## src/rtl/feature_map_buffer_reader_if.sv

```systemverilog
// rtl/feature_map_buffer_reader_if.sv - buffer RAM read port and output stream bundle
interface feature_map_buffer_reader_if #(
  parameter int ADDR_WIDTH = 7,
  parameter int DATA_WIDTH = 16
);
  logic                  rd_en;
  logic [ADDR_WIDTH-1:0] rd_addr;
  logic [DATA_WIDTH-1:0] rd_data;
  logic [DATA_WIDTH-1:0] out_data;
  logic                  out_valid;
  logic                  out_ready;
  logic [3:0]            out_xcoord;
  logic [3:0]            out_ycoord;
  logic                  out_last;

  modport master (
    output rd_en, rd_addr, out_data, out_valid, out_xcoord, out_ycoord, out_last,
    input  rd_data, out_ready
  );

  modport slave (
    input  rd_en, rd_addr, out_data, out_valid, out_xcoord, out_ycoord, out_last,
    output rd_data, out_ready
  );
endinterface

```

## src/rtl/feature_map_buffer_reader.sv

```systemverilog
// rtl/feature_map_buffer_reader.sv - frame reader streaming buffer words with x/y tags
module feature_map_buffer_reader #(
  parameter int FM_WIDTH   = 11,
  parameter int FM_HEIGHT  = 11,
  parameter int ADDR_WIDTH = 7,
  parameter int DATA_WIDTH = 16
) (
  input  logic clock,
  input  logic reset,
  input  logic buffer_full,
  output logic busy,
  output logic frame_done,
  output logic overrun,
  feature_map_buffer_reader_if.master bus
);
  localparam logic [ADDR_WIDTH-1:0] LAST_ADDR = ADDR_WIDTH'(FM_WIDTH * FM_HEIGHT - 1);
  localparam logic [3:0]            X_LAST    = 4'(FM_WIDTH - 1);
  localparam int                    EW        = DATA_WIDTH + 9;

  typedef enum logic [1:0] {IDLE, READ, DRAIN, DONE} state_t;
  state_t state, state_nx;

  logic                  buffer_full_q, pending, start;
  logic [ADDR_WIDTH-1:0] addr;
  logic [3:0]            ix, iy;
  logic                  inflight;
  logic [8:0]            inflight_tag;
  logic [EW-1:0]         fifo_mem [2];
  logic                  wr_ptr, rd_ptr;
  logic [1:0]            count;
  logic                  push, pop, issue, issue_last, drained;

  assign start      = buffer_full & ~buffer_full_q;
  assign push       = inflight;
  assign pop        = (count != 2'd0) & bus.out_ready;
  // A pop in the same cycle frees a slot, which keeps the stream bubble-free.
  assign issue      = (state == READ) &&
                      (({1'b0, count} + {2'b0, inflight}) < (3'd2 + {2'b0, pop}));
  assign issue_last = issue && (addr == LAST_ADDR);
  assign drained    = !inflight && ((count == 2'd0) || ((count == 2'd1) && pop));

  always_comb begin
    state_nx = state;
    case (state)
      IDLE:    if (start || pending) state_nx = READ;
      READ:    if (issue_last) state_nx = DRAIN;
      DRAIN:   if (drained) state_nx = DONE;
      DONE:    state_nx = IDLE;
      default: state_nx = IDLE;
    endcase
  end

  always_ff @(posedge clock or posedge reset) begin
    if (reset) begin
      state         <= IDLE;
      buffer_full_q <= 1'b0;
      pending       <= 1'b0;
      overrun       <= 1'b0;
    end else begin
      state         <= state_nx;
      buffer_full_q <= buffer_full;
      if (state == IDLE) begin
        pending <= 1'b0;
      end else if (start) begin
        if (pending) overrun <= 1'b1;
        else         pending <= 1'b1;
      end
    end
  end

  // Tags travel with the read so the FIFO head carries its own coordinates.
  always_ff @(posedge clock or posedge reset) begin
    if (reset) begin
      addr         <= '0;
      ix           <= 4'd0;
      iy           <= 4'd0;
      inflight     <= 1'b0;
      inflight_tag <= 9'd0;
    end else begin
      inflight <= issue;
      if (issue) begin
        inflight_tag <= {issue_last, iy, ix};
        if (issue_last) begin
          addr <= '0;
          ix   <= 4'd0;
          iy   <= 4'd0;
        end else begin
          addr <= addr + 1'b1;
          if (ix == X_LAST) begin
            ix <= 4'd0;
            iy <= iy + 4'd1;
          end else begin
            ix <= ix + 4'd1;
          end
        end
      end
    end
  end

  always_ff @(posedge clock or posedge reset) begin
    if (reset) begin
      fifo_mem[0] <= '0;
      fifo_mem[1] <= '0;
      wr_ptr      <= 1'b0;
      rd_ptr      <= 1'b0;
      count       <= 2'd0;
    end else begin
      if (push) begin
        fifo_mem[wr_ptr] <= {inflight_tag, bus.rd_data};
        wr_ptr           <= ~wr_ptr;
      end
      if (pop) rd_ptr <= ~rd_ptr;
      case ({push, pop})
        2'b10:   count <= count + 2'd1;
        2'b01:   count <= count - 2'd1;
        default: count <= count;
      endcase
    end
  end

  assign {bus.out_last, bus.out_ycoord, bus.out_xcoord, bus.out_data} = fifo_mem[rd_ptr];
  assign bus.out_valid = (count != 2'd0);
  assign bus.rd_en     = issue;
  assign bus.rd_addr   = addr;
  assign busy          = (state == READ) || (state == DRAIN);
  assign frame_done    = (state == DONE);
endmodule

```

## src/flat_wrapper.sv

```systemverilog
// flat-port wrapper written by rule: the top's interface ports become plain ports
module feature_map_buffer_reader_flat 
#(
  parameter int FM_WIDTH   = 11,
  parameter int FM_HEIGHT  = 11,
  parameter int ADDR_WIDTH = 7,
  parameter int DATA_WIDTH = 16
)
  (clock, reset, buffer_full, busy, frame_done, overrun, bus_rd_en, bus_rd_addr, bus_out_data, bus_out_valid, bus_out_xcoord, bus_out_ycoord, bus_out_last, bus_rd_data, bus_out_ready);
  feature_map_buffer_reader_if #(.ADDR_WIDTH(ADDR_WIDTH), .DATA_WIDTH(DATA_WIDTH)) bus_i ();
  input  logic clock;
  input  logic reset;
  input  logic buffer_full;
  output logic busy;
  output logic frame_done;
  output logic overrun;
  output wire logic [$bits(bus_i.rd_en)-1:0] bus_rd_en;
  output wire logic [$bits(bus_i.rd_addr)-1:0] bus_rd_addr;
  output wire logic [$bits(bus_i.out_data)-1:0] bus_out_data;
  output wire logic [$bits(bus_i.out_valid)-1:0] bus_out_valid;
  output wire logic [$bits(bus_i.out_xcoord)-1:0] bus_out_xcoord;
  output wire logic [$bits(bus_i.out_ycoord)-1:0] bus_out_ycoord;
  output wire logic [$bits(bus_i.out_last)-1:0] bus_out_last;
  input wire logic [$bits(bus_i.rd_data)-1:0] bus_rd_data;
  input wire logic [$bits(bus_i.out_ready)-1:0] bus_out_ready;
  assign bus_rd_en = bus_i.rd_en;
  assign bus_rd_addr = bus_i.rd_addr;
  assign bus_out_data = bus_i.out_data;
  assign bus_out_valid = bus_i.out_valid;
  assign bus_out_xcoord = bus_i.out_xcoord;
  assign bus_out_ycoord = bus_i.out_ycoord;
  assign bus_out_last = bus_i.out_last;
  assign bus_i.rd_data = bus_rd_data;
  assign bus_i.out_ready = bus_out_ready;
  feature_map_buffer_reader #(.FM_WIDTH(FM_WIDTH), .FM_HEIGHT(FM_HEIGHT), .ADDR_WIDTH(ADDR_WIDTH), .DATA_WIDTH(DATA_WIDTH)) u_core (.clock(clock), .reset(reset), .buffer_full(buffer_full), .busy(busy), .frame_done(frame_done), .overrun(overrun), .bus(bus_i));
endmodule
```

## config.mk

```make
export PLATFORM = ihp-sg13g2
export DESIGN_NAME = feature_map_buffer_reader_flat
export DESIGN_NICKNAME = d
export VERILOG_FILES = /design/src/rtl/feature_map_buffer_reader_if.sv /design/src/rtl/feature_map_buffer_reader.sv /design/src/flat_wrapper.sv
export SDC_FILE = /design/constraint.sdc
export NUM_CORES = 1
export LEC_CHECK = 0
export BUFFER_PORTS_ARGS = -buffer_cell sg13g2_buf_2
export CORE_ASPECT_RATIO = 0.5
export CORE_UTILIZATION = 40
export CTS_CLUSTER_SIZE = 4
export DETAILED_ROUTE_END_ITERATION = 7
export HOLD_SLACK_MARGIN = 0.02
export PLACE_DENSITY = 0.67
export SYNTH_ARGS = -nofsm -noshare
export SYNTH_HDL_FRONTEND = slang
export SYNTH_SLANG_ARGS = --single-unit
```

## constraint.sdc

```tcl
create_clock -name clock -period 3 [get_ports clock]
set_input_delay 0.9 -clock clock [delete_from_list [all_inputs] [get_ports clock]]
set_output_delay 0.9 -clock clock [all_outputs]
set_load 0.05 [all_outputs]
```

## ihp-sg13g2_excerpts/config.mk

```make
# Some lines of ihp-sg13g2/config.mk
# A value set with ?= is a default, which the design's own settings replace.
export DONT_USE_CELLS += \
sg13g2_lgcp_1 \
sg13g2_sighold \
sg13g2_slgcp_1 \
sg13g2_dfrbp_2
export MIN_ROUTING_LAYER    ?= Metal2
export MAX_ROUTING_LAYER    ?= Metal5
```

## ihp-sg13g2_excerpts/tech.lef

```lef
# Some lines of ihp-sg13g2/lef/sg13g2_tech.lef
LAYER Metal2
  TYPE ROUTING ;
  DIRECTION VERTICAL ;
  PITCH 0.48 ;
  WIDTH 0.20 ;
END Metal2
LAYER Metal3
  TYPE ROUTING ;
  DIRECTION HORIZONTAL ;
  PITCH 0.42 ;
  WIDTH 0.20 ;
END Metal3
LAYER Metal4
  TYPE ROUTING ;
  DIRECTION VERTICAL ;
  PITCH 0.48 ;
  WIDTH 0.20 ;
END Metal4
LAYER Metal5
  TYPE ROUTING ;
  DIRECTION HORIZONTAL ;
  PITCH 0.42 ;
  WIDTH 0.20 ;
END Metal5
# Some lines of ihp-sg13g2/lef/sg13g2_stdcell.lef
SITE CoreSite
  CLASS CORE ;
  SIZE 0.48 BY 3.78 ;
END CoreSite
```

## ihp-sg13g2_excerpts/setRC.tcl

```tcl
# Some lines of ihp-sg13g2/setRC.tcl
# kohm/um and pF/um, for estimates until the routed wires are extracted.
set_layer_rc -layer Metal2 -resistance 2.53519E-03 -capacitance 1.69121E-04
set_layer_rc -layer Metal3 -resistance 1.54329E-03 -capacitance 1.82832E-04
set_layer_rc -layer Metal4 -resistance 6.31424E-04 -capacitance 1.66454E-04
set_layer_rc -layer Metal5 -resistance 6.84051E-04 -capacitance 8.57431E-05
set_wire_rc -signal -resistance 2.07259E-03 -capacitance 1.73072E-04
set_wire_rc -clock -resistance 2.48603E-03 -capacitance 1.44812E-04
```

## ihp-sg13g2_excerpts/cells.lib

```liberty
/* Excerpt of the cell library that the flow read, with its values unchanged. It holds, for a
   selection of cell families, the type with the most instances after synthesis. It also covers part
   of the worst setup path after synthesis. Delay tables are given for some arcs of that path. Where
   several tables fit an arc's edges, the slowest sets its delay; tables that set no delay on this
   path are left out. Other cells, attributes and tables are omitted. */
/* ihp-sg13g2/lib/sg13g2_stdcell_typ_1p20V_25C.lib */
library (sg13g2_stdcell_typ_1p20V_25C) {
  delay_model : table_lookup;
  capacitive_load_unit (1,pf);
  leakage_power_unit : "1pW";
  time_unit : "1ns";
  voltage_unit : "1V";
  input_threshold_pct_fall : 50;
  input_threshold_pct_rise : 50;
  nom_temperature : 25;
  nom_voltage : 1.2;
  output_threshold_pct_fall : 50;
  output_threshold_pct_rise : 50;
  slew_lower_threshold_pct_fall : 20;
  slew_lower_threshold_pct_rise : 20;
  slew_upper_threshold_pct_fall : 80;
  slew_upper_threshold_pct_rise : 80;
  operating_conditions (sg13g2_stdcell_typ_1p20V_25C) {
    process : 1;
    temperature : 25;
    voltage : 1.2;
  }
  lu_table_template (TIMING_DELAY_7x7ds1) {
    variable_1 : input_net_transition;
    variable_2 : total_output_net_capacitance;
  }
  cell (sg13g2_a21o_2) {
    area : 14.5152;
    pin (X) {
      direction : "output";
      function : "((A1*A2)+B1)";
      timing () {
        related_pin : "A1";
        timing_sense : positive_unate;
        timing_type : combinational;
        when : "!B1";
        cell_rise (TIMING_DELAY_7x7ds1) {
          index_1 ("0.0186, 0.0966, 0.174, 0.3294, 0.6408, 1.263, 2.5074");
          index_2 ("0.001, 0.0468, 0.078, 0.1296, 0.216, 0.36, 0.6");
          values ( \
            "0.086373, 0.163742, 0.207895, 0.279991, 0.399906, 0.599456, 0.931695", \
            "0.124011, 0.201969, 0.246074, 0.318142, 0.438135, 0.637688, 0.96962", \
            "0.15128, 0.230672, 0.274911, 0.34687, 0.466813, 0.66628, 0.998691", \
            "0.191153, 0.274413, 0.318119, 0.390122, 0.510228, 0.709647, 1.04166", \
            "0.247527, 0.33768, 0.38157, 0.453184, 0.572455, 0.771803, 1.10415", \
            "0.322095, 0.427355, 0.471834, 0.543066, 0.661194, 0.859911, 1.19127", \
            "0.417201, 0.544428, 0.592825, 0.664228, 0.783333, 0.980771, 1.31165" \
          );
        }
      }
    }
    pin (A1) {
      direction : "input";
      capacitance : 0.00289873;
    }
    pin (A2) {
      direction : "input";
      capacitance : 0.00289238;
    }
    pin (B1) {
      direction : "input";
      capacitance : 0.00274853;
    }
  }
  cell (sg13g2_dfrbpq_1) {
    area : 48.9888;
    cell_leakage_power : 510.516;
    pin (Q) {
      direction : "output";
      function : "IQ";
    }
    pin (CLK) {
      direction : "input";
      capacitance : 0.00276968;
    }
    pin (D) {
      direction : "input";
      capacitance : 0.00141962;
    }
    pin (RESET_B) {
      direction : "input";
      capacitance : 0.00508666;
    }
    ff (IQ,IQN) {
      clear : "RESET_B'";
      clocked_on : "CLK";
      next_state : "D";
    }
  }
  cell (sg13g2_inv_4) {
    area : 10.8864;
    pin (Y) {
      direction : "output";
      function : "!(A)";
      timing () {
        related_pin : "A";
        timing_sense : negative_unate;
        timing_type : combinational;
        cell_rise (TIMING_DELAY_7x7ds1) {
          index_1 ("0.0186, 0.0966, 0.174, 0.3294, 0.6408, 1.263, 2.5074");
          index_2 ("0.001, 0.0936, 0.156, 0.2592, 0.432, 0.72, 1.2");
          values ( \
            "0.01671, 0.0844096, 0.127816, 0.19952, 0.319393, 0.519524, 0.852236", \
            "0.031066, 0.126824, 0.17191, 0.243966, 0.363921, 0.563875, 0.897199", \
            "0.0379709, 0.16034, 0.210845, 0.285806, 0.406411, 0.6062, 0.939507", \
            "0.0459545, 0.212193, 0.275806, 0.363018, 0.491678, 0.694287, 1.02737", \
            "0.0547583, 0.287164, 0.373185, 0.487323, 0.642389, 0.864387, 1.20605", \
            "0.0626853, 0.384039, 0.507319, 0.662527, 0.868879, 1.14411, 1.53181", \
            "0.0663318, 0.503964, 0.678712, 0.903827, 1.19042, 1.56368, 2.05668" \
          );
        }
      }
    }
    pin (A) {
      direction : "input";
      capacitance : 0.0112211;
    }
  }
  cell (sg13g2_mux2_1) {
    area : 18.144;
    cell_leakage_power : 246.339;
    pin (X) {
      direction : "output";
      function : "(!S*A0)+(S*A1)";
    }
    pin (A0) {
      direction : "input";
      capacitance : 0.00278055;
    }
    pin (A1) {
      direction : "input";
      capacitance : 0.00288461;
    }
    pin (S) {
      direction : "input";
      capacitance : 0.00505031;
    }
  }
  cell (sg13g2_nand2_1) {
    area : 7.2576;
    cell_leakage_power : 81.2456;
    pin (Y) {
      direction : "output";
      function : "!(A*B)";
    }
    pin (A) {
      direction : "input";
      capacitance : 0.00288593;
    }
    pin (B) {
      direction : "input";
      capacitance : 0.00297812;
    }
  }
  cell (sg13g2_nand2_2) {
    area : 10.8864;
    pin (Y) {
      direction : "output";
      function : "!(A*B)";
      timing () {
        related_pin : "B";
        timing_sense : negative_unate;
        timing_type : combinational;
        cell_fall (TIMING_DELAY_7x7ds1) {
          index_1 ("0.0186, 0.0966, 0.174, 0.3294, 0.6408, 1.263, 2.5074");
          index_2 ("0.001, 0.0468, 0.078, 0.1296, 0.216, 0.36, 0.6");
          values ( \
            "0.0335398, 0.133185, 0.199677, 0.309473, 0.493418, 0.799786, 1.31017", \
            "0.0573555, 0.170153, 0.237361, 0.347459, 0.53152, 0.838136, 1.34871", \
            "0.0707263, 0.201703, 0.271956, 0.383336, 0.567648, 0.874229, 1.38559", \
            "0.0874377, 0.253501, 0.332187, 0.450887, 0.638709, 0.946017, 1.45676", \
            "0.109149, 0.33448, 0.431088, 0.567201, 0.771483, 1.08904, 1.60204", \
            "0.141235, 0.454795, 0.580609, 0.752435, 0.993675, 1.34648, 1.8855", \
            "0.190172, 0.620193, 0.797667, 1.02807, 1.33693, 1.76615, 2.37824" \
          );
        }
      }
    }
    pin (A) {
      direction : "input";
      capacitance : 0.00559162;
    }
    pin (B) {
      direction : "input";
      capacitance : 0.00571313;
    }
  }
  cell (sg13g2_nor2_1) {
    area : 7.2576;
    cell_leakage_power : 82.9235;
    pin (Y) {
      direction : "output";
      function : "!(A+B)";
    }
    pin (A) {
      direction : "input";
      capacitance : 0.00304068;
    }
    pin (B) {
      direction : "input";
      capacitance : 0.00291906;
    }
  }
  cell (sg13g2_o21ai_1) {
    area : 9.072;
    cell_leakage_power : 126.64;
    pin (Y) {
      direction : "output";
      function : "!((A1+A2)*B1)";
    }
    pin (A1) {
      direction : "input";
      capacitance : 0.00337155;
    }
    pin (A2) {
      direction : "input";
      capacitance : 0.0033406;
    }
    pin (B1) {
      direction : "input";
      capacitance : 0.00320963;
    }
  }
}
```

# The excerpt's cells in the synthesized netlist
# synth_cells_by_type
cell	n	total_area_um2
dfrbpq_1	84	4115.1
mux2_1	83	1506.0
o21ai_1	14	127.0
nand2_1	11	79.8
nor2_1	11	79.8
a21o_2	1	14.5
inv_4	1	10.9
nand2_2	1	10.9
other types (23)	80	834.6
total	286	6778.6

# Cell delays on the worst setup path before layout
# No wires, ideal clock.
# synth_path_start
kind	input-to-output
port_arrival_ns	0.9000
# synth_path_arcs
cell	arc	edges	in_slew_ns	fanout	load_cap_pF	cell_delay_ns	out_arrival_ns
a21o_2	A1->X	rise->rise	0.0000	5	0.0179	0.1059	1.0059
nand2_2	B->Y	rise->fall	0.0550	5	0.0244	0.0987	1.1046
inv_4	A->Y	fall->rise	0.1088	10	0.0789	0.1162	1.2208
# synth_capture
t_arrival_ns	1.2208
t_required_ns	2.1000
setup_slack_ns	0.8792

==> results.json <==
{
  "nWellTaps": 0,
  "first_global_vias": 2567,
  "setup_violations": 0,
  "fin_setup_tns_ns": 0,
  "maxSlewHeadroom": 0.830,
  "crit_path_end_kind": "primary output",
  "fin_crit_ns": 2.42,
  "syn_nets": 306,
  "status": "finished with violations",
  "grt_overflow_total": 0,
  "drc_errors": 0,
  "use_metal3": 0.0861,
  "regArea_um2": 4120,
  "crit_path_start_kind": "input port",
  "fillers": 844,
  "drive_gt1_frac": 0.207,
  "ys_seq_area_frac": 0.607,
  "worst_slew_pin_slew_ns": 0.425,
  "rows": 23,
  "route.vias.total": 2334,
  "hold_violations": 0,
  "fin_nets": 396,
  "synth_cell_types": 31,
  "setup_slack_ns": 0.576,
  "first_pass_iters": 4,
  "fin_area_um2": 8160,
  "cts_tree": "done",
  "synthToLayoutAreaGrowth_pct": 20.4,
  "metal4_usage": 0,
  "holdBufCountCts": 0,
  "fanout_violations": 1,
  "synth_seq_cells": 84,
  "synthTopCellsByArea": "dfrbpq_1 61%, mux2_1 22%, o21ai_1 1.9%, a21oi_1 1.2%, nand2_1 1.2%",
  "min_period_over_period": 0.808,
  "drt_iter0_markers": 101,
  "path_max_fanout": 8,
  "die_w_um": 219,
  "diodes": 0,
  "die_y_um": 127,
  "clock_latency_ns": 0.29,
  "max_stage_delay_ns": 0.16,
  "synthTopCellsByCount": "84 x dfrbpq_1, 83 x mux2_1, 14 x o21ai_1",
  "detail-route-antenna-nets": 0,
  "yosys_warnings": 1,
  "multiInputGateArea_um2": 2480,
  "synth_area_per_cell_um2": 23.7,
  "clock_skew_ns": 0.00534,
  "critical_path_class": "input port to primary output",
  "grtUsageTotal": 0.0566,
  "dp_hpwl_um": 8320,
  "dieArea_um2": 27800,
  "path_cells": "buf_2, a21o_2, nand2_2, inv_4, buf_2",
  "cap_violations": 0,
  "finalMaxSlewViolations": 0,
  "yosysMostFrequentCell": "dfrbpq_1",
  "worst_ep_arrival_time_ns": 1.52,
  "grt_max_degree": 17,
  "hp-class": "flop to flop",
  "core_um2": 16000,
  "portBuffers": 56,
  "top_usage_layer": "Metal2",
  "power_leakage_nw": 554,
  "postPlaceCellArea_um2": 7340,
  "rsz0062_at_grt": "false",
  "syn_inst": 286,
  "io_pins": 57,
  "synthFlopType": "dfrbpq_1",
  "start_util": 0.424,
  "use_metal2": 0.148,
  "antenna_found_initial": 0,
  "clock_sinks": 84,
  "routedWlPerCell_um": 28.7,
  "gp_congestion": 0.475,
  "syn-cell-area_um2": 6780,
  "clock-root-buffer": "buf_8",
  "peakVddDrop_mv": 5.69,
  "numCtsBuffers": 17,
  "violations": "fanout limit",
  "p_per_area_nw_per_um2": 634,
  "cts_resized": 0,
  "cp.required_ns": 2.10,
  "clk_path_buf_depth": 2,
  "synth_top_area_share": 0.607,
  "h-tree-depth": 4,
  "dp_slack_ns": 0.577,
  "path_clk_slew_ns": 0.03,
  "drt_wl_total_um": 11100,
  "crit_slowest_cell": "buf_2",
  "grt_pass1_wl_um": 17800,
  "path_common_cell": "buf_2",
  "fmax_ghz": 0.413,
  "yosysTopAreaCell": "dfrbpq_1",
  "postCtsSetupRepairBufs": 0,
  "viasPerCell": 6.05
}
[layout make-up]
type | instances | share of cell area
Sequential cell | 84 | 0.504
Clock inverter | 12 | 0.00801
Clock buffer | 17 | 0.0918
Timing Repair Buffer | 82 | 0.0854
Multi-Input combinational cell | 183 | 0.304
Inverter | 8 | 0.00600
[state kept, by name, summed over array words and instances, names as in the netlist, 2 cells and up]
signal               count
u_core.fifo_mem         50
u_core.inflight_tag      9
u_core.bus.rd_addr       7
u_core.ix                4
u_core.iy                4
u_core.count             2
u_core.state             2
[through the flow]
step	hold WS (ns)	util	power [mW]	std cells
finish	0.288	0.511	5.17	386
global route	0.317	0.511	5.42	386
CTS	0.290	0.511	5.23	386
detailed placement	0.282	0.460	4.04	357
global placement	0.274	0.460	3.99	357
floorplan	0.266	-	3.63	286
[cell families (layout without fill, tap and decap cells)]
| group | after synthesis | after routing | synth area share |
|---|---|---|---|
| AOI/OAI and AO/OA | 27 | 27 | 0.0388 |
| xor gates and xnor gates | 9 | 9 | 0.0193 |
| buffers and inverters | 19 | 119 | 0.0265 |
| DFF | 84 | 84 | 0.607 |
| muxes | 83 | 83 | 0.222 |
| and+or+nand+nor | 64 | 64 | 0.0862 |
[routing by layer]
layer | vias to the layer above | wire length, um
Metal5 | - | 0
Metal4 | 0 | 109
Metal2 | 1050 | 6270
Metal1 | 1266 | -
Metal3 | 18 | 4680
[report_power, final]
part,total (mW),internal (mW),switching (mW)
logic,1.67,0.751,0.917
registers,2.33,2.13,0.204
clock network,1.17,0.809,0.361
total,5.17,3.69,1.48
[critical path: cells and delay by family]
kind | cells | cell delay (ns)
buf+inv | 3 | 0.33
compound gates | 1 | 0.15
simple gates | 1 | 0.15
[final timing paths]
path / startpoint / to / slack, ns / depth (start not counted)
max: bus_out_ready / bus_rd_en / 0.58 / 5
min: u_core.wr_ptr$_DFFE_PP0P_ / u_core.wr_ptr$_DFFE_PP0P_ / 0.29 / 1
max reg2reg: u_core.inflight$_DFF_PP0_ / u_core.fifo_mem[33]$_DFFE_PP0P_ / 1.38 / 5
min reg2reg: u_core.wr_ptr$_DFFE_PP0P_ / u_core.wr_ptr$_DFFE_PP0P_ / 0.29 / 1
max in group asynchronous: reset / u_core.ix[2]$_DFFE_PP0P_ / 1.42 / 5
min in group asynchronous: reset / u_core.inflight_tag[3]$_DFFE_PP0P_ / 1.02 / 3
[layout by cell type (no fill, tap or decap), types with 2 or more instances in the layout]
cell type and instances:
xnor2_1 5, and2_1 5, nand4_1 2, nor3_1 4
buf_16 16, nor2_1 11, mux2_1 83, buf_2 56
a21oi_1 9, inv_1 19, nand2b_1 6, o21ai_1 14
buf_1 26, xor2_1 4, dfrbpq_1 84, a21o_1 2
or2_1 4, nand2_1 11, nor4_1 4, nand3_1 5
nor2b_1 6
No activity file was read; power rests on OpenSTA's default activity.
